===== config.mk =====
export PLATFORM = asap7
export DESIGN_NAME = hdmi_video_timing_ctrl
export DESIGN_NICKNAME = d
export VERILOG_FILES = /design/src/rtl/hdmi_pkg.sv /design/src/rtl/hdmi_raster_counter.sv /design/src/rtl/hdmi_video_timing_ctrl.sv
export SDC_FILE = /design/constraint.sdc
export NUM_CORES = 1
export LEC_CHECK = 0
export BUFFER_PORTS_ARGS = -buffer_cell BUFx2_ASAP7_75t_R
export CAP_MARGIN = 0
export CORE_ASPECT_RATIO = 0.6
export CORE_MARGIN = 1
export CORE_UTILIZATION = 30
export CORNER = BC
export DETAILED_ROUTE_END_ITERATION = 16
export PLACE_DENSITY = 0.49
export SLEW_MARGIN = 20
export SYNTH_ARGS = -nofsm -noshare
export SYNTH_HDL_FRONTEND = slang
export SYNTH_SLANG_ARGS = --single-unit

===== constraint.sdc =====
# times in ps, capacitances in fF
create_clock -name clk -period 280 [get_ports clk]
set_input_delay 84 -clock clk [delete_from_list [all_inputs] [get_ports clk]]
set_output_delay 84 -clock clk [all_outputs]
set_load 2 [all_outputs]

===== src/rtl/hdmi_pkg.sv =====
// Shared definitions for the HDMI raster sequencer: FSM states, 640x480
// timing defaults, pixel field offsets and colour-bar constants.
package hdmi_pkg;

   typedef enum logic [2:0] {
      ST_IDLE   = 3'd0,
      ST_FLUSH  = 3'd1,
      ST_ARMED  = 3'd2,
      ST_RUN    = 3'd3,
      ST_RESYNC = 3'd4
   } state_e;

   localparam int CNT_W = 12;

   localparam int DEF_H_ACTIVE = 640;
   localparam int DEF_H_FP     = 16;
   localparam int DEF_H_SYNC   = 96;
   localparam int DEF_H_BP     = 48;
   localparam int DEF_V_ACTIVE = 480;
   localparam int DEF_V_FP     = 10;
   localparam int DEF_V_SYNC   = 2;
   localparam int DEF_V_BP     = 33;

   localparam int PIX_R_LSB = 16;
   localparam int PIX_G_LSB = 8;
   localparam int PIX_B_LSB = 0;

   localparam logic [23:0] BAR_WHITE   = 24'hFFFFFF;
   localparam logic [23:0] BAR_YELLOW  = 24'hFFFF00;
   localparam logic [23:0] BAR_CYAN    = 24'h00FFFF;
   localparam logic [23:0] BAR_GREEN   = 24'h00FF00;
   localparam logic [23:0] BAR_MAGENTA = 24'hFF00FF;
   localparam logic [23:0] BAR_RED     = 24'hFF0000;
   localparam logic [23:0] BAR_BLUE    = 24'h0000FF;
   localparam logic [23:0] BAR_BLACK   = 24'h000000;

   // Colour of bar number idx, left to right across the active line.
   function automatic logic [23:0] bar_color(input logic [2:0] idx);
      logic [23:0] c;
      case (idx)
         3'd0:    c = BAR_WHITE;
         3'd1:    c = BAR_YELLOW;
         3'd2:    c = BAR_CYAN;
         3'd3:    c = BAR_GREEN;
         3'd4:    c = BAR_MAGENTA;
         3'd5:    c = BAR_RED;
         3'd6:    c = BAR_BLUE;
         default: c = BAR_BLACK;
      endcase
      return c;
   endfunction

endpackage


===== src/rtl/hdmi_raster_counter.sv =====
// Horizontal/vertical raster counter with active, sync and frame-wrap flags.
// Counters park at the origin whenever run is low.
module hdmi_raster_counter
   import hdmi_pkg::*;
#(
   parameter int H_ACTIVE = DEF_H_ACTIVE,
   parameter int H_FP     = DEF_H_FP,
   parameter int H_SYNC   = DEF_H_SYNC,
   parameter int H_BP     = DEF_H_BP,
   parameter int V_ACTIVE = DEF_V_ACTIVE,
   parameter int V_FP     = DEF_V_FP,
   parameter int V_SYNC   = DEF_V_SYNC,
   parameter int V_BP     = DEF_V_BP
) (
   input  logic             clk,
   input  logic             rst,
   input  logic             run,
   output logic [CNT_W-1:0] hcnt,
   output logic [CNT_W-1:0] vcnt,
   output logic             active,
   output logic             hsync,
   output logic             vsync,
   output logic             frame_end
);

   localparam logic [CNT_W-1:0] H_ACT_C  = CNT_W'(H_ACTIVE);
   localparam logic [CNT_W-1:0] H_SYNC_S = CNT_W'(H_ACTIVE + H_FP);
   localparam logic [CNT_W-1:0] H_SYNC_E = CNT_W'(H_ACTIVE + H_FP + H_SYNC);
   localparam logic [CNT_W-1:0] H_LAST   = CNT_W'(H_ACTIVE + H_FP + H_SYNC + H_BP - 1);
   localparam logic [CNT_W-1:0] V_ACT_C  = CNT_W'(V_ACTIVE);
   localparam logic [CNT_W-1:0] V_SYNC_S = CNT_W'(V_ACTIVE + V_FP);
   localparam logic [CNT_W-1:0] V_SYNC_E = CNT_W'(V_ACTIVE + V_FP + V_SYNC);
   localparam logic [CNT_W-1:0] V_LAST   = CNT_W'(V_ACTIVE + V_FP + V_SYNC + V_BP - 1);

   logic [CNT_W-1:0] hcnt_q, hcnt_d;
   logic [CNT_W-1:0] vcnt_q, vcnt_d;
   logic             line_end;

   // Position flags decoded straight from the current counter values.
   always_comb begin
      line_end  = (hcnt_q == H_LAST);
      frame_end = line_end && (vcnt_q == V_LAST);
      active    = (hcnt_q < H_ACT_C) && (vcnt_q < V_ACT_C);
      hsync     = (hcnt_q >= H_SYNC_S) && (hcnt_q < H_SYNC_E);
      vsync     = (vcnt_q >= V_SYNC_S) && (vcnt_q < V_SYNC_E);
   end

   // Next raster position: advance while running, otherwise park at origin.
   always_comb begin
      hcnt_d = hcnt_q;
      vcnt_d = vcnt_q;
      if (!run) begin
         hcnt_d = '0;
         vcnt_d = '0;
      end else if (line_end) begin
         hcnt_d = '0;
         vcnt_d = (vcnt_q == V_LAST) ? '0 : vcnt_q + 1'b1;
      end else begin
         hcnt_d = hcnt_q + 1'b1;
      end
   end

   // Counter registers.
   always_ff @(posedge clk or posedge rst) begin
      if (rst) begin
         hcnt_q <= '0;
         vcnt_q <= '0;
      end else begin
         hcnt_q <= hcnt_d;
         vcnt_q <= vcnt_d;
      end
   end

   assign hcnt = hcnt_q;
   assign vcnt = vcnt_q;

endmodule


===== src/rtl/hdmi_video_timing_ctrl.sv =====
// Raster sequencer for the TMDS encoders: pulls pixels from the frame FIFO,
// keeps frame alignment via pix_sof and drives VDE, video and control data.
// Build option: define TEST_PATTERN_EN to show colour bars instead of black
// while the stream is not locked (FLUSH/ARMED/RESYNC).
//
// Pixel handshake: a FIFO word is consumed on a clk edge where pix_valid and
// pix_ready are both high; pix_data/pix_sof must be stable while pix_valid is
// high, and pix_ready is a combinational function of state, raster position
// and the offered word's pix_sof flag.
module hdmi_video_timing_ctrl
   import hdmi_pkg::*;
#(
   parameter int   H_ACTIVE = DEF_H_ACTIVE,
   parameter int   H_FP     = DEF_H_FP,
   parameter int   H_SYNC   = DEF_H_SYNC,
   parameter int   H_BP     = DEF_H_BP,
   parameter int   V_ACTIVE = DEF_V_ACTIVE,
   parameter int   V_FP     = DEF_V_FP,
   parameter int   V_SYNC   = DEF_V_SYNC,
   parameter int   V_BP     = DEF_V_BP,
   parameter logic SYNC_POL = 1'b0
) (
   input  logic             clk,
   input  logic             rst,
   input  logic             enable,
   input  logic             pix_valid,
   input  logic [23:0]      pix_data,
   input  logic             pix_sof,
   output logic             pix_ready,
   output logic             vde,
   output logic [7:0]       vd_r,
   output logic [7:0]       vd_g,
   output logic [7:0]       vd_b,
   output logic [1:0]       cd_b,
   output logic [1:0]       cd_g,
   output logic [1:0]       cd_r,
   output logic             frame_start,
   output logic             underflow,
   output logic [CNT_W-1:0] hcnt,
   output logic [CNT_W-1:0] vcnt,
   output state_e           dbg_state
);

   localparam logic [1:0] CD_IDLE = {2{~SYNC_POL}};

   state_e      state_q, state_d;
   logic        underflow_q, underflow_d;
   logic        vde_q, vde_d;
   logic [23:0] vd_q, vd_d;
   logic [1:0]  cd_b_q, cd_b_d;

   logic        active, hsync, vsync, frame_end;
   logic        run_cnt, at_origin, sof_seen, misalign, pix_err;
   logic [23:0] fill_pix;

   assign run_cnt = enable && (state_q != ST_IDLE);

   hdmi_raster_counter #(
      .H_ACTIVE (H_ACTIVE), .H_FP (H_FP), .H_SYNC (H_SYNC), .H_BP (H_BP),
      .V_ACTIVE (V_ACTIVE), .V_FP (V_FP), .V_SYNC (V_SYNC), .V_BP (V_BP)
   ) u_raster (
      .clk       (clk),
      .rst       (rst),
      .run       (run_cnt),
      .hcnt      (hcnt),
      .vcnt      (vcnt),
      .active    (active),
      .hsync     (hsync),
      .vsync     (vsync),
      .frame_end (frame_end)
   );

`ifdef TEST_PATTERN_EN
   localparam logic [CNT_W-1:0] BAR_W = CNT_W'(H_ACTIVE / 8);
   logic [CNT_W-1:0] bar_pos;

   // Colour bar selected by horizontal position within the active line.
   always_comb begin
      bar_pos  = hcnt / BAR_W;
      fill_pix = bar_color(bar_pos[2:0]);
   end
`else
   assign fill_pix = BAR_BLACK;
`endif

   // Pixel qualification: a sof anywhere but the origin means the FIFO and
   // raster disagree about frame boundaries; in RUN that is a stream error.
   always_comb begin
      at_origin = (hcnt == '0) && (vcnt == '0);
      sof_seen  = pix_valid && pix_sof;
      misalign  = sof_seen && !at_origin;
      pix_err   = active && (!pix_valid || misalign);
      pix_ready = ((state_q == ST_FLUSH) && !sof_seen) ||
                  ((state_q == ST_RUN) && active && !misalign);
      frame_start = (state_q != ST_IDLE) && at_origin;
   end

   // Next-state logic for stream alignment and the sticky underflow flag.
   always_comb begin
      state_d     = state_q;
      underflow_d = underflow_q;
      if (!enable) begin
         state_d     = ST_IDLE;
         underflow_d = 1'b0;
      end else begin
         case (state_q)
            ST_IDLE:   state_d = ST_FLUSH;
            ST_FLUSH:  if (sof_seen) state_d = ST_ARMED;
            ST_ARMED:  if (frame_end) state_d = ST_RUN;
            ST_RUN: begin
               if (pix_err) begin
                  state_d     = ST_RESYNC;
                  underflow_d = 1'b1;
               end
            end
            ST_RESYNC: if (frame_end) state_d = ST_FLUSH;
            default:   state_d = ST_IDLE;
         endcase
      end
   end

   // Encoder-facing outputs for the current raster position.
   always_comb begin
      vde_d  = 1'b0;
      vd_d   = '0;
      cd_b_d = CD_IDLE;
      if (enable && (state_q != ST_IDLE)) begin
         cd_b_d = {vsync ? SYNC_POL : ~SYNC_POL, hsync ? SYNC_POL : ~SYNC_POL};
         if (active) begin
            vde_d = 1'b1;
            if (state_q == ST_RUN) begin
               vd_d = pix_err ? BAR_BLACK : pix_data;
            end else begin
               vd_d = fill_pix;
            end
         end
      end
   end

   // State and output registers.
   always_ff @(posedge clk or posedge rst) begin
      if (rst) begin
         state_q     <= ST_IDLE;
         underflow_q <= 1'b0;
         vde_q       <= 1'b0;
         vd_q        <= '0;
         cd_b_q      <= CD_IDLE;
      end else begin
         state_q     <= state_d;
         underflow_q <= underflow_d;
         vde_q       <= vde_d;
         vd_q        <= vd_d;
         cd_b_q      <= cd_b_d;
      end
   end

   assign vde       = vde_q;
   assign vd_r      = vd_q[PIX_R_LSB +: 8];
   assign vd_g      = vd_q[PIX_G_LSB +: 8];
   assign vd_b      = vd_q[PIX_B_LSB +: 8];
   assign cd_b      = cd_b_q;
   assign cd_g      = 2'b00;
   assign cd_r      = 2'b00;
   assign underflow = underflow_q;
   assign dbg_state = state_q;

endmodule

==> summary.md, run 1 <==
| Metric | Value |
|---|---|
| DR iter-0 viols | `49` |
| Minimum period implied by the final worst setup slack | `287 ps` |
| Clock tree from TritonCTS | `built` |
| Hold_buf cts | `0` |
| Post-synth top area cell | `DFFASRHQNx1_ASAP7_75t_R` |
| ANT nets after route | `0` |
| Clock slew seen by the registers of the worst setup and hold paths | `24 ps` |
| Footprint of the flip-flops and latches | `20.8 sq um` |
| Maximum number of pins on one net before global-route repair | `25` |
| Fin Clk Skew | `4.19 ps` |
| Setup repair after global routing missed its margin | `true` |
| Wire length of the first global-routing pass | `1490 microns` |
| Combined area of the multi-input logic cells | `15.8 sq um` |
| Number of instances on the worst hold path | `2` |
| Placeable core region | `133 sq um` |
| Worst path max stage delay | `55 ps` |
| Final setup slack of the worst path | `-7.48 ps` |
| IO Port Bufs | `85` |
| Max transition margin | `0.729` |
| Most common cell after layout, fill and taps aside | `BUFx2_ASAP7_75t_R` |
| Status | `finished, violations left` |
| Syn Area/Cell | `0.142 sq um` |
| Width of the die | `17.0 microns` |
| Vias post-DR | `3037` |
| Static Leakage | `0.0291 uW` |
| Layout area overhead | `32.4%` |
| Capturing element type of the critical path | `output pin` |
| GRT Util Overall | `0.0624` |
| Total placed instance area | `51.6 sq um` |
| Crit-path max FO | `5` |
| Max_cap viols | `0` |
| Critical hold path startpoint | `pix_data[17]` |
| Total Nets Final | `483` |
| Final design area excluding fillers | `53.9 sq um` |
| Drt wl/cell | `1.81 microns` |
| Number of vias per cell | `5.84` |
| Placed wire-length estimate | `726 microns` |
| Path type of the worst min-delay path | `in2reg` |
| Remaining global-route overflow | `0` |
| Number of buffers on the longest clock path | `2` |
| Slew at the pin closest to its max-slew limit | `86.7 ps` |
| IR drop worst, VDD | `3.71 mV` |
| Root buffer selected by CTS | `BUFx4_ASAP7_75t_R` |
| Fraction of layout instances using a drive strength above 1 | `0.423` |
| Routed WL | `940 microns` |
| Final worst-path cycle share | `1.03` |
| Setup crit start kind | `register` |
| Worst hold-check slack | `48.7 ps` |
| TNS Setup | `-7.51 ps` |
| Final GP Congestion | `0.537` |
| Number of H-tree levels | `2` |
| Layout fillers | `738` |
| Worst R2R End | `u_raster.vcnt[8]` |
| Clock tree sinks | `55` |
| Worst EP arrival | `203 ps` |
| Initial core utilization | `0.305` |
| Remaining routing DRC violations | `0` |
| Sequential fraction of the synthesis area | `0.512` |
| Register-to-Register Path Depth | `6` |
| Post-synth top area share | `0.512` |
| Source of the worst register-to-register timing path | `u_raster.hcnt[3]` |
| Number of warnings reported in the yosys synthesis log | `1` |
| Vias in the first global route | `2944` |
| Cells after synthesis | `286` |
| Failing checks | `setup timing` |
| Hold violation count in the final report | `0` |
| Final Max Slew Viols | `0` |
| Crit Path Class | `reg2out` |
| Clock network latency to the later pin of the worst-skew pair | `45 ps` |
| Total power per unit cell area | `11100 nW/um^2` |
| Total I/O pin count | `90` |
| Chip height | `11.0 microns` |
| # diodes | `0` |
| Worst-path cell chain | `AND4x1 > AND3x1 > NAND3x1 > AO32x1 > INVx1 > BUFx3` |
| Worst reg2reg setup slack | `34 ps` |
| End point of the worst hold path | `vd_q[17]` |
| Total iterations of the first detailed-routing run | `4` |
| Summed instance area of the synthesized netlist | `40.7 sq um` |
| Top area cells in the synthesized netlist | `DFFASRHQNx1_ASAP7_75t_R (51%), AND2x2_ASAP7_75t_R (7.3%), INVx1_ASAP7_75t_R (6.8%), AND3x1_ASAP7_75t_R (3.7%), NAND2x1_ASAP7_75t_R (3.0%)` |
| Total die area | `188 sq um` |
| Required time of the critical path | `196 ps` |
| Commonest cells after routing, fill and taps aside | `BUFx2_ASAP7_75t_R (84), INVx1_ASAP7_75t_R (63), DFFASRHQNx1_ASAP7_75t_R (55), TIEHIx1_ASAP7_75t_R (55), BUFx3_ASAP7_75t_R (37)` |
| Setup violations, final | `2` |
| Count of unique library cells instantiated by Yosys | `37` |
| #FFs+latches synth | `55` |
| Standard-cell rows | `33` |
| Total clock buffers created by CTS | `5` |
| Critical-path top delay cell | `DFFASRHQNx1_ASAP7_75t_R` |
| Maximum achievable frequency | `3.48 GHz` |
final cells by class:
type / count / area share
flip-flops and latches: 55 / 0.387
multi-input cells: 150 / 0.293
repair buffers: 120 / 0.172
inverters: 63 / 0.0512
tie cells: 59 / 0.0479
well taps: 66 / 0.0357
clock buffers: 6 / 0.0108
clock inverters: 1 / 0.00135
critical path: cells and delay by family, from the launching register on:
kind | cells | cell delay (ps)
AO/OA/AOI/OAI | 1 | 24
AND/OR/NAND/NOR | 3 | 59
buffers and inverters | 2 | 20
flip-flops | 1 | 55
synth_stat cells (all sizes together):
master	n
OR5	5
AOI21	3
AO21	5
XOR2	1
XNOR2	7
AND2	35
AO32	2
OAI21	4
NAND2	14
AND3	17
NAND3	2
INV	63
OA211	2
OA21	4
AO31	1
AO211	1
NOR2	6
AND4	11
BUF	16
OR4	7
TIEHI	1
OR2	7
NOR3	2
OR3	10
AO22	1
TIELO	1
AOI211	3
DFFASRHQN	55
metrics by stage:
stage	power (uW)	setup slack, ps	utilization	cells
after floorplan	382	39.1	-	343
after global placement	453	13.3	0.387	496
after detailed placement	453	13.7	0.387	496
after CTS	604	-8.23	0.403	519
after global routing	623	-13.6	0.404	520
final	596	-7.48	0.404	520
how the worst max path moves through the flow:
stage                      from         to  slack, ps
5_1_grt        u_raster.hcnt[9]  pix_ready        -14
6_report       u_raster.hcnt[2]  pix_ready         -7
2_1_floorplan         pix_valid  pix_ready         39
4_1_cts        u_raster.hcnt[9]  pix_ready         -8
3_5_place_dp          pix_valid  pix_ready         14
3_3_place_gp          pix_valid  pix_ready         13
state kept, by name (all words and copies together), names as in the netlist:
register / flops
cd_b: 2
u_raster.hcnt: 12
dbg_state: 3
u_raster.vcnt: 12
underflow: 1
vde: 1
vd_q: 24
timing repair:
action / 4_1_cts / 5_1_grt
resized for setup: 4 / 0
pin swaps: 6 / 3
setup buffers: 16 / 1
setup endpoints to repair: 2 / 2
report_power, final:
part	internal (uW)	total, uW	leakage [uW]	switching [uW]
combinational	114	242	0.0230	128
clock	49.9	143	0.000473	93.5
sequential	195	211	0.00557	15.6
cells by family (layout without fill, tap and decap cells):
logic type,Yosys count,count (layout),share of synthesized area
flops,55,55,0.512
xor+xnor,8,8,0.0326
buf+inv,79,190,0.0989
simple gates,116,116,0.274
compound gates,26,26,0.0799
other cells,2,59,0.00215
layer usage:
metal | wire length (microns) | GRT usage | up-vias
M4 | 82 | 0.0242 | 62
M2 | 438 | 0.163 | 1638
M7 | 0 | 0 | -
M6 | 0 | 0 | 0
M3 | 367 | 0.101 | 170
M1 | - | - | 1167
M5 | 52 | 0.0223 | 0
No activity file was read; power rests on OpenSTA's default activity.
==> inputs of run 2 (changes only) <==
--- a/config.mk
+++ b/config.mk
@@ -5,6 +5,7 @@
 export SDC_FILE = /design/constraint.sdc
 export NUM_CORES = 1
 export LEC_CHECK = 0
+export ABC_CLOCK_PERIOD_IN_PS = 280
 export BUFFER_PORTS_ARGS = -buffer_cell BUFx2_ASAP7_75t_R
 export CAP_MARGIN = 0
 export CORE_ASPECT_RATIO = 0.6
@@ -13,7 +14,10 @@
 export CORNER = BC
 export DETAILED_ROUTE_END_ITERATION = 16
 export PLACE_DENSITY = 0.49
+export SKIP_LAST_GASP = 1
 export SLEW_MARGIN = 20
 export SYNTH_ARGS = -nofsm -noshare
 export SYNTH_HDL_FRONTEND = slang
+export SYNTH_HIERARCHICAL = 1
+export SYNTH_MINIMUM_KEEP_SIZE = 0
 export SYNTH_SLANG_ARGS = --single-unit
==> summary.md, run 2 <==
| Metric | Value |
|---|---|
| Status | `finished, violations left` |
| Failing checks | `setup timing` |
| Clock tree sinks | `55 (unchanged)` |
| Syn Area/Cell | `0.143 sq um (+0.41%)` |
| Predominant post-synthesis flop cell | `DFFASRHQNx1_ASAP7_75t_R` |
| Worst hold-check slack | `46.7 ps (-2.04 ps)` |
| Worst EP arrival | `235 ps (+32 ps)` |
| Sequential fraction of the synthesis area | `0.482 (-0.0307)` |
| Placed wire-length estimate | `759 microns (+4.6%)` |
| Total die area | `198 sq um (+5.4%)` |
| Number of buffers on the longest clock path | `2 (unchanged)` |
| Summed instance area of the synthesized netlist | `43.3 sq um (+6.4%)` |
| Most common cell after layout, fill and taps aside | `BUFx2_ASAP7_75t_R` |
| IR drop worst, VDD | `3.00 mV (-19%)` |
| M3 Routed Length | `435 microns (+19%)` |
| Top cell family by delay on the critical path | `simple AND/OR/NAND/NOR gates` |
| Routed WL | `983 microns (+4.6%)` |
| Crit Path Class | `reg2out` |
| Post-place setup slack | `0.827 ps (-12.9 ps)` |
| Flip-flop count of the largest register after layout | `24 (unchanged)` |
| Most numerous cell in the Yosys netlist | `INVx1_ASAP7_75t_R` |
| Clock power frac | `0.308 (+0.067)` |
| Remaining routing DRC violations | `0 (unchanged)` |
| Final Max Slew Viols | `0 (unchanged)` |
| Post-synth top area cell | `DFFASRHQNx1_ASAP7_75t_R` |
| Commonest cells after routing, fill and taps aside | `BUFx2_ASAP7_75t_R (84), INVx1_ASAP7_75t_R (62), DFFASRHQNx1_ASAP7_75t_R (55), TIEHIx1_ASAP7_75t_R (55), BUFx3_ASAP7_75t_R (34)` |
| Wire length of the first global-routing pass | `1500 microns (+0.54%)` |
| Final design utilization | `0.395 (-0.00870)` |
| Total placed instance area | `54.6 sq um (+5.8%)` |
| DR iter-0 viols | `83 (+69%)` |
| Top area cells in the synthesized netlist | `DFFASRHQNx1_ASAP7_75t_R (48%), AND2x4_ASAP7_75t_R (6.7%), INVx1_ASAP7_75t_R (6.4%), AND3x1_ASAP7_75t_R (3.6%), OR3x1_ASAP7_75t_R (3.6%)` |
| Maximum number of pins on one net before global-route repair | `25 (unchanged)` |
| Chip height | `11.3 microns (+2.6%)` |
| Root buffer selected by CTS | `BUFx4_ASAP7_75t_R` |
| Maximum achievable frequency | `3.13 GHz (-9.9%)` |
| Routed length on M2 | `429 microns (-2.1%)` |
| Count of unique library cells instantiated by Yosys | `36 (-2.7%)` |
| Fraction of registers with async set or reset after synthesis | `1.00 (unchanged)` |
| ANT nets after route | `0 (unchanged)` |
| Number of warnings reported in the yosys synthesis log | `33 (+32)` |
| Vias post-DR | `3233 (+6.5%)` |
| Internal portion of total power | `314 uW (-13%)` |
| Fraction of layout instances using a drive strength above 1 | `0.395 (-0.0281)` |
| Width of the die | `17.5 microns (+2.8%)` |
| Total I/O pin count | `90 (unchanged)` |
| Final worst-path cycle share | `1.14 (+0.113)` |
| Setup crit start kind | `register` |
| Net Sw Frac | `0.411 (+0.0131)` |
| Final setup slack of the worst path | `-39.2 ps (-31.7 ps)` |
| Wire length on M4 | `66 microns (-20%)` |
| Layout fillers | `730 (-1.1%)` |
| Static Leakage | `0.0311 uW (+6.9%)` |
| Fin Clk Skew | `3.66 ps (-0.523 ps)` |
| Setup violations, final | `2 (unchanged)` |
| Crit-path max FO | `3 (-2)` |
| Final GP Congestion | `0.554 (+3.2%)` |
| Total clock buffers created by CTS | `5 (unchanged)` |
| Placeable core region | `142 sq um (+6.4%)` |
| Path type of the worst min-delay path | `in2reg` |
| Vias in the first global route | `2982 (+1.3%)` |
| Clock slew seen by the registers of the worst setup and hold paths | `25 ps (+2 ps)` |
| Clock network latency to the later pin of the worst-skew pair | `46 ps (about the same)` |
| Combined area of the multi-input logic cells | `17.5 sq um (+11%)` |
| Max transition margin | `0.510 (-0.219)` |
| List of most frequent post-synthesis cells | `INVx1_ASAP7_75t_R (63), DFFASRHQNx1_ASAP7_75t_R (55), AND2x4_ASAP7_75t_R (20)` |
| Setup repair after global routing missed its margin | `true` |
| Number of H-tree levels | `2 (unchanged)` |
| Cells after synthesis | `303 (+5.9%)` |
| # diodes | `0 (unchanged)` |
| Remaining global-route overflow | `0 (unchanged)` |
| Worst path max stage delay | `48 ps (-6 ps)` |
| Final Power | `533 uW (-11%)` |
| Capturing element type of the critical path | `output pin` |
| GRT Util Overall | `0.0598 (-0.00259)` |
| Hold violation count in the final report | `0 (unchanged)` |
| Total power per unit cell area | `9500 nW/um^2 (-14%)` |
| Footprint of the flip-flops and latches | `20.8 sq um (unchanged)` |
| Max_cap viols | `0 (unchanged)` |
| Hold_buf cts | `0 (unchanged)` |
| Total Nets Final | `494 (+2.3%)` |
| Required time of the critical path | `196 ps (about the same)` |
| Clock tree from TritonCTS | `built` |
| Initial core utilization | `0.305 (about the same)` |
| #FFs+latches synth | `55 (unchanged)` |
| Count of buffering cells on the critical path with inverters included | `2 (unchanged)` |
| Logic gate share of total power | `0.318 (-0.088)` |
| Number of vias per cell | `6.05 (+3.7%)` |
| IO Port Bufs | `85 (unchanged)` |
| Final design area excluding fillers | `56.1 sq um (+4.1%)` |
| Worst-path cell chain | `INVx1 > OR4x1 > OR5x1 > OR3x2 > OAI21x1 > AND4x1 > BUFx3` |
| Switching power | `219 uW (-7.7%)` |
| Largest register by flop count | `vd_q` |
| Layout area overhead | `29.5%` |
| Minimum period implied by the final worst setup slack | `319 ps (+31.7 ps)` |
| Critical-path top delay cell | `DFFASRHQNx1_ASAP7_75t_R` |
| Total iterations of the first detailed-routing run | `2 (-2)` |
| Slew at the pin closest to its max-slew limit | `157 ps (+70.1 ps)` |
| Standard-cell rows | `34 (+3.0%)` |
| Seq pwr share | `0.374 (+0.020)` |
| Post-synth top area share | `0.482 (-0.0307)` |
| Drt wl/cell | `1.84 microns (+1.8%)` |
-- run 2: changes by cell type after synthesis, sizes merged, moves of 3 or more --
| cell | delta |
|---|---|
| OA21 | -4 |
| BUF | +4 |
| OR3 | +9 |
| AND2 | -3 |
| AND4 | -5 |
| AND3 | +4 |
| OR4 | +6 |
| NOR2 | -3 |
| OR5 | +3 |
| OAI21 | +9 |
-- run 2: what timing repair did --
| action | 4_1_cts | 5_1_grt |
|---|---|---|
| resized for setup | 2 | 0 |
| endpoints found under the setup margin | 2 | 2 |
| pin swaps | 8 | 1 |
| setup buffers | 3 | 1 |
-- run 2: path summary, 6_finish.rpt --
path	startpoint	endpoint	slack [ps]	cells after the start
worst min register to register	underflow	underflow	50	2
worst max-delay path	u_raster/vcnt[9]	pix_ready	-39	7
worst max register to register	u_raster/vcnt[11]	vd_q[2]	34	9
min in group asynchronous	rst	vd_q[10]	57	2
max in group asynchronous	rst	vd_q[16]	164	3
worst min-delay path	pix_data[20]	vd_q[20]	47	2
-- run 2: power by group through the flow --
stage / registers, uW / logic [uW] / clock network, uW
finish: 199 / 169 / 164
detailed placement: 205 / 169 / 0
CTS: 199 / 170 / 169
global route: 200 / 180 / 176
global placement: 205 / 169 / 0
floorplan: 202 / 123 / 0
-- run 2: stage by stage --
stage,TNS (ps),cells
6_report,-71.5,534
5_1_grt,-86.2,534
4_1_cts,-72.9,533
3_5_place_dp,0,522
3_3_place_gp,0,522
2_1_floorplan,0,359
-- run 2: logic make-up (layout without fill, tap and decap cells) --
family,after synthesis,count (layout),synth area share
buffers and inverters,84,191,0.111
other,3,59,0.00303
flip-flops,55,55,0.482
AND/OR/NAND/NOR,124,124,0.295
XOR/XNOR,6,6,0.0222
AO/OA/AOI/OAI,31,31,0.0872
-- run 2: final cells by class --
cell class                 count  area share
clock buffer                   5     0.00910
clock inverter                 3     0.00962
inverter                      64      0.0505
multi-input combinational    161       0.313
sequential                    55       0.372
tap                           68      0.0354
tie                           59      0.0460
timing repair buffer         119       0.165
-- run 2: routing by layer --
metal / global-route usage / vias up / part of all wire
M3: 0.109 / 160 / 0.44
M2: 0.150 / 1768 / 0.44
M4: 0.0169 / 72 / 0.067
M5: 0.0177 / 0 / 0.053
M6: 0 / 0 / 0
M7: 0 / - / 0
M1: - / 1233 / -
==> inputs of run 3 (changes only) <==
--- a/config.mk
+++ b/config.mk
@@ -5,7 +5,7 @@
 export SDC_FILE = /design/constraint.sdc
 export NUM_CORES = 1
 export LEC_CHECK = 0
-export ABC_CLOCK_PERIOD_IN_PS = 280
+export ABC_CLOCK_PERIOD_IN_PS = 270
 export BUFFER_PORTS_ARGS = -buffer_cell BUFx2_ASAP7_75t_R
 export CAP_MARGIN = 0
 export CORE_ASPECT_RATIO = 0.6
@@ -13,11 +13,10 @@
 export CORE_UTILIZATION = 30
 export CORNER = BC
 export DETAILED_ROUTE_END_ITERATION = 16
-export PLACE_DENSITY = 0.49
+export MAX_ROUTING_LAYER = M5
+export PLACE_DENSITY = 0.51
 export SKIP_LAST_GASP = 1
 export SLEW_MARGIN = 20
 export SYNTH_ARGS = -nofsm -noshare
 export SYNTH_HDL_FRONTEND = slang
-export SYNTH_HIERARCHICAL = 1
-export SYNTH_MINIMUM_KEEP_SIZE = 0
 export SYNTH_SLANG_ARGS = --single-unit
==> constraint.sdc (replaced) <==
# times in ps, capacitances in fF
create_clock -name clk -period 270 [get_ports clk]
set_input_delay 81 -clock clk [delete_from_list [all_inputs] [get_ports clk]]
set_output_delay 81 -clock clk [all_outputs]
set_load 2 [all_outputs]
==> summary.md, run 3 (synthesized netlist as in run 1, its figures left out) <==
| Metric | Value |
|---|---|
| Failing checks | `setup timing` |
| Placeable core region | `133 sq um (-6.0%)` |
| Net Sw Frac | `0.377 (-0.0341)` |
| GRT Util Overall | `0.0800 (+0.0202)` |
| Most common cell after layout, fill and taps aside | `BUFx2_ASAP7_75t_R` |
| Fraction of layout instances using a drive strength above 1 | `0.416 (+0.0207)` |
| Layout area overhead | `32.0%` |
| Capturing element type of the critical path | `output pin` |
| Register-to-Register Path Depth | `6 (-3)` |
| Remaining global-route overflow | `0 (unchanged)` |
| Internal portion of total power | `407 uW (+30%)` |
| Commonest cells after routing, fill and taps aside | `BUFx2_ASAP7_75t_R (83), INVx1_ASAP7_75t_R (63), DFFASRHQNx1_ASAP7_75t_R (55), TIEHIx1_ASAP7_75t_R (55), AND2x2_ASAP7_75t_R (34)` |
| Worst R2R End | `u_raster.vcnt[8]` |
| Path type of the worst min-delay path | `in2reg` |
| Required time of the critical path | `189 ps (-7 ps)` |
| Wire length of the first global-routing pass | `1450 microns (-3.1%)` |
| Initial core utilization | `0.305 (about the same)` |
| Wire length on M4 | `87 microns (+32%)` |
| Final Max Slew Viols | `0 (unchanged)` |
| Total iterations of the first detailed-routing run | `3 (+1)` |
| Source of the worst register-to-register timing path | `u_raster.hcnt[4]` |
| Clock network latency to the later pin of the worst-skew pair | `45 ps (about the same)` |
| Drt wl/cell | `1.79 microns (-2.8%)` |
| Hold_buf cts | `0 (unchanged)` |
| Seq pwr share | `0.335 (-0.039)` |
| Width of the die | `17.0 microns (-2.7%)` |
| Hold violation count in the final report | `0 (unchanged)` |
| DR iter-0 viols | `62 (-25%)` |
| Critical path depth in cells | `7 (unchanged)` |
| Slew at the pin closest to its max-slew limit | `83.0 ps (-73.7 ps)` |
| Worst-path cell chain | `BUFx3 > AND4x1 > AND2x2 > NAND3x1 > AO32x1 > INVx1 > BUFx3` |
| Crit Path Class | `reg2out` |
| Fin Clk Skew | `3.82 ps (+0.153 ps)` |
| Static Leakage | `0.0288 uW (-7.4%)` |
| Worst reg2reg setup slack | `30 ps (-4 ps)` |
| Number of instances on the worst hold path | `2 (unchanged)` |
| Max transition margin | `0.741 (+0.230)` |
| Critical-path top delay cell | `DFFASRHQNx1_ASAP7_75t_R` |
| Crit. Startpoint | `u_raster.vcnt[8]` |
| Status | `finished, violations left` |
| Maximum number of pins on one net before global-route repair | `25 (unchanged)` |
| Max_cap viols | `0 (unchanged)` |
| Largest register by flop count | `vd_q` |
| Vias post-DR | `2994 (-7.4%)` |
| ANT nets after route | `0 (unchanged)` |
| Setup violations, final | `2 (unchanged)` |
| Total clock buffers created by CTS | `5 (unchanged)` |
| Switching power | `246 uW (+12%)` |
| Final worst-path cycle share | `1.07` |
| Final setup slack of the worst path | `-17.9 ps (+21.2 ps)` |
| Chip height | `11.0 microns (-2.5%)` |
| # diodes | `0 (unchanged)` |
| Placed wire-length estimate | `726 microns (-4.4%)` |
| M3 Routed Length | `389 microns (-11%)` |
| Total Nets Final | `479 (-3.0%)` |
| Routed length on M2 | `402 microns (-6.3%)` |
| Logic gate share of total power | `0.384 (+0.066)` |
| Setup repair after global routing missed its margin | `true` |
| Worst path max stage delay | `48 ps (about the same)` |
| Worst hold-check slack | `45.4 ps (-1.25 ps)` |
| IR drop worst, VDD | `3.81 mV (+27%)` |
| Clock tree sinks | `55 (unchanged)` |
| Worst EP arrival | `207 ps (-28 ps)` |
| Maximum achievable frequency | `3.47 GHz` |
| Critical path endpoint | `pix_ready` |
| Top cell family by delay on the critical path | `simple AND/OR/NAND/NOR gates` |
| Most prevalent standard cell on the critical path | `BUFx3_ASAP7_75t_R` |
| Post-place setup slack | `10.9 ps (+10.1 ps)` |
| Total die area | `188 sq um (-5.1%)` |
| Total power per unit cell area | `12200 nW/um^2 (+28%)` |
| Count of buffering cells on the critical path with inverters included | `3 (+1)` |
| Total I/O pin count | `90 (unchanged)` |
| Setup crit start kind | `register` |
| Clock power frac | `0.281 (-0.027)` |
| Root buffer selected by CTS | `BUFx4_ASAP7_75t_R` |
| IO Port Bufs | `85 (unchanged)` |
| Vias in the first global route | `2881 (-3.4%)` |
| Minimum period implied by the final worst setup slack | `288 ps` |
| Clock slew seen by the registers of the worst setup and hold paths | `23 ps (-2 ps)` |
| Standard-cell rows | `33 (-2.9%)` |
| Crit-path max FO | `3 (unchanged)` |
| Flip-flop count of the largest register after layout | `24 (unchanged)` |
| Final GP Congestion | `0.583 (+5.2%)` |
| Remaining routing DRC violations | `0 (unchanged)` |
| Number of vias per cell | `5.80 (-4.2%)` |
| Clock tree from TritonCTS | `built` |
| Number of buffers on the longest clock path | `2 (unchanged)` |
| Number of H-tree levels | `2 (unchanged)` |
| Routed WL | `923 microns (-6.1%)` |
[run 3: cell types whose count changed in the layout (fill, tap and decap cells not counted), sizes merged, moves of 4 or more]
cell / delta
OR3: -9
AND3: -4
OAI21: -9
OR4: -6
OA21: +4
AND4: +5
[run 3: worst min-delay path by stage]
| stage | slack (ps) | start | endpoint |
|---|---|---|---|
| 2_1_floorplan | 47 | underflow | underflow |
| 3_3_place_gp | 52 | dbg_state[2] | dbg_state[2] |
| 3_5_place_dp | 51 | dbg_state[2] | dbg_state[2] |
| 4_1_cts | 44 | pix_data[3] | vd_q[3] |
| 5_1_grt | 43 | pix_data[21] | vd_q[21] |
| 6_report | 45 | pix_data[5] | vd_q[5] |
[run 3: timing repair]
| item | in CTS | in global routing |
|---|---|---|
| pin swaps | 4 | 1 |
| endpoints found under the setup margin | 2 | 2 |
| setup buffers | 11 | 2 |
| cloned | 0 | 0 |
| resized for setup | 3 | 0 |
[run 3: metal layers]
metal / track usage / up-vias / share of wire
M7: - / - / 0
M6: - / 0 / 0
M5: 0.0196 / 0 / 0.048
M4: 0.0282 / 65 / 0.094
M3: 0.107 / 161 / 0.42
M2: 0.150 / 1610 / 0.44
M1: - / 1158 / -
[run 3: power by group through the flow]
stage	logic (uW)	clock network [uW]	registers, uW
final	250	184	219
after floorplan	168	0	228
after global placement	243	0	225
after global routing	263	195	220
after detailed placement	244	0	225
after CTS	252	187	219
[run 3: area by class of cell]
cell class              count  area, sq um
multi-input cells         150         15.7
fillers                   755         79.6
flip-flops and latches     55         20.8
tie cells                  59         2.58
inverters                  63         2.76
clock buffers               7        0.919
well taps                  66         1.92
repair buffers            116         8.94
[run 3: metrics by stage]
stage	power [uW]	setup TNS [ps]	util	area [sq um]	instances
after floorplan	396	0	-	43.2	343
after global placement	467	0	0.387	51.6	496
after detailed placement	468	0	0.387	51.6	496
after CTS	658	-34.0	0.402	53.5	514
after global routing	678	-42.5	0.403	53.7	516
final	653	-28.5	0.403	53.7	516
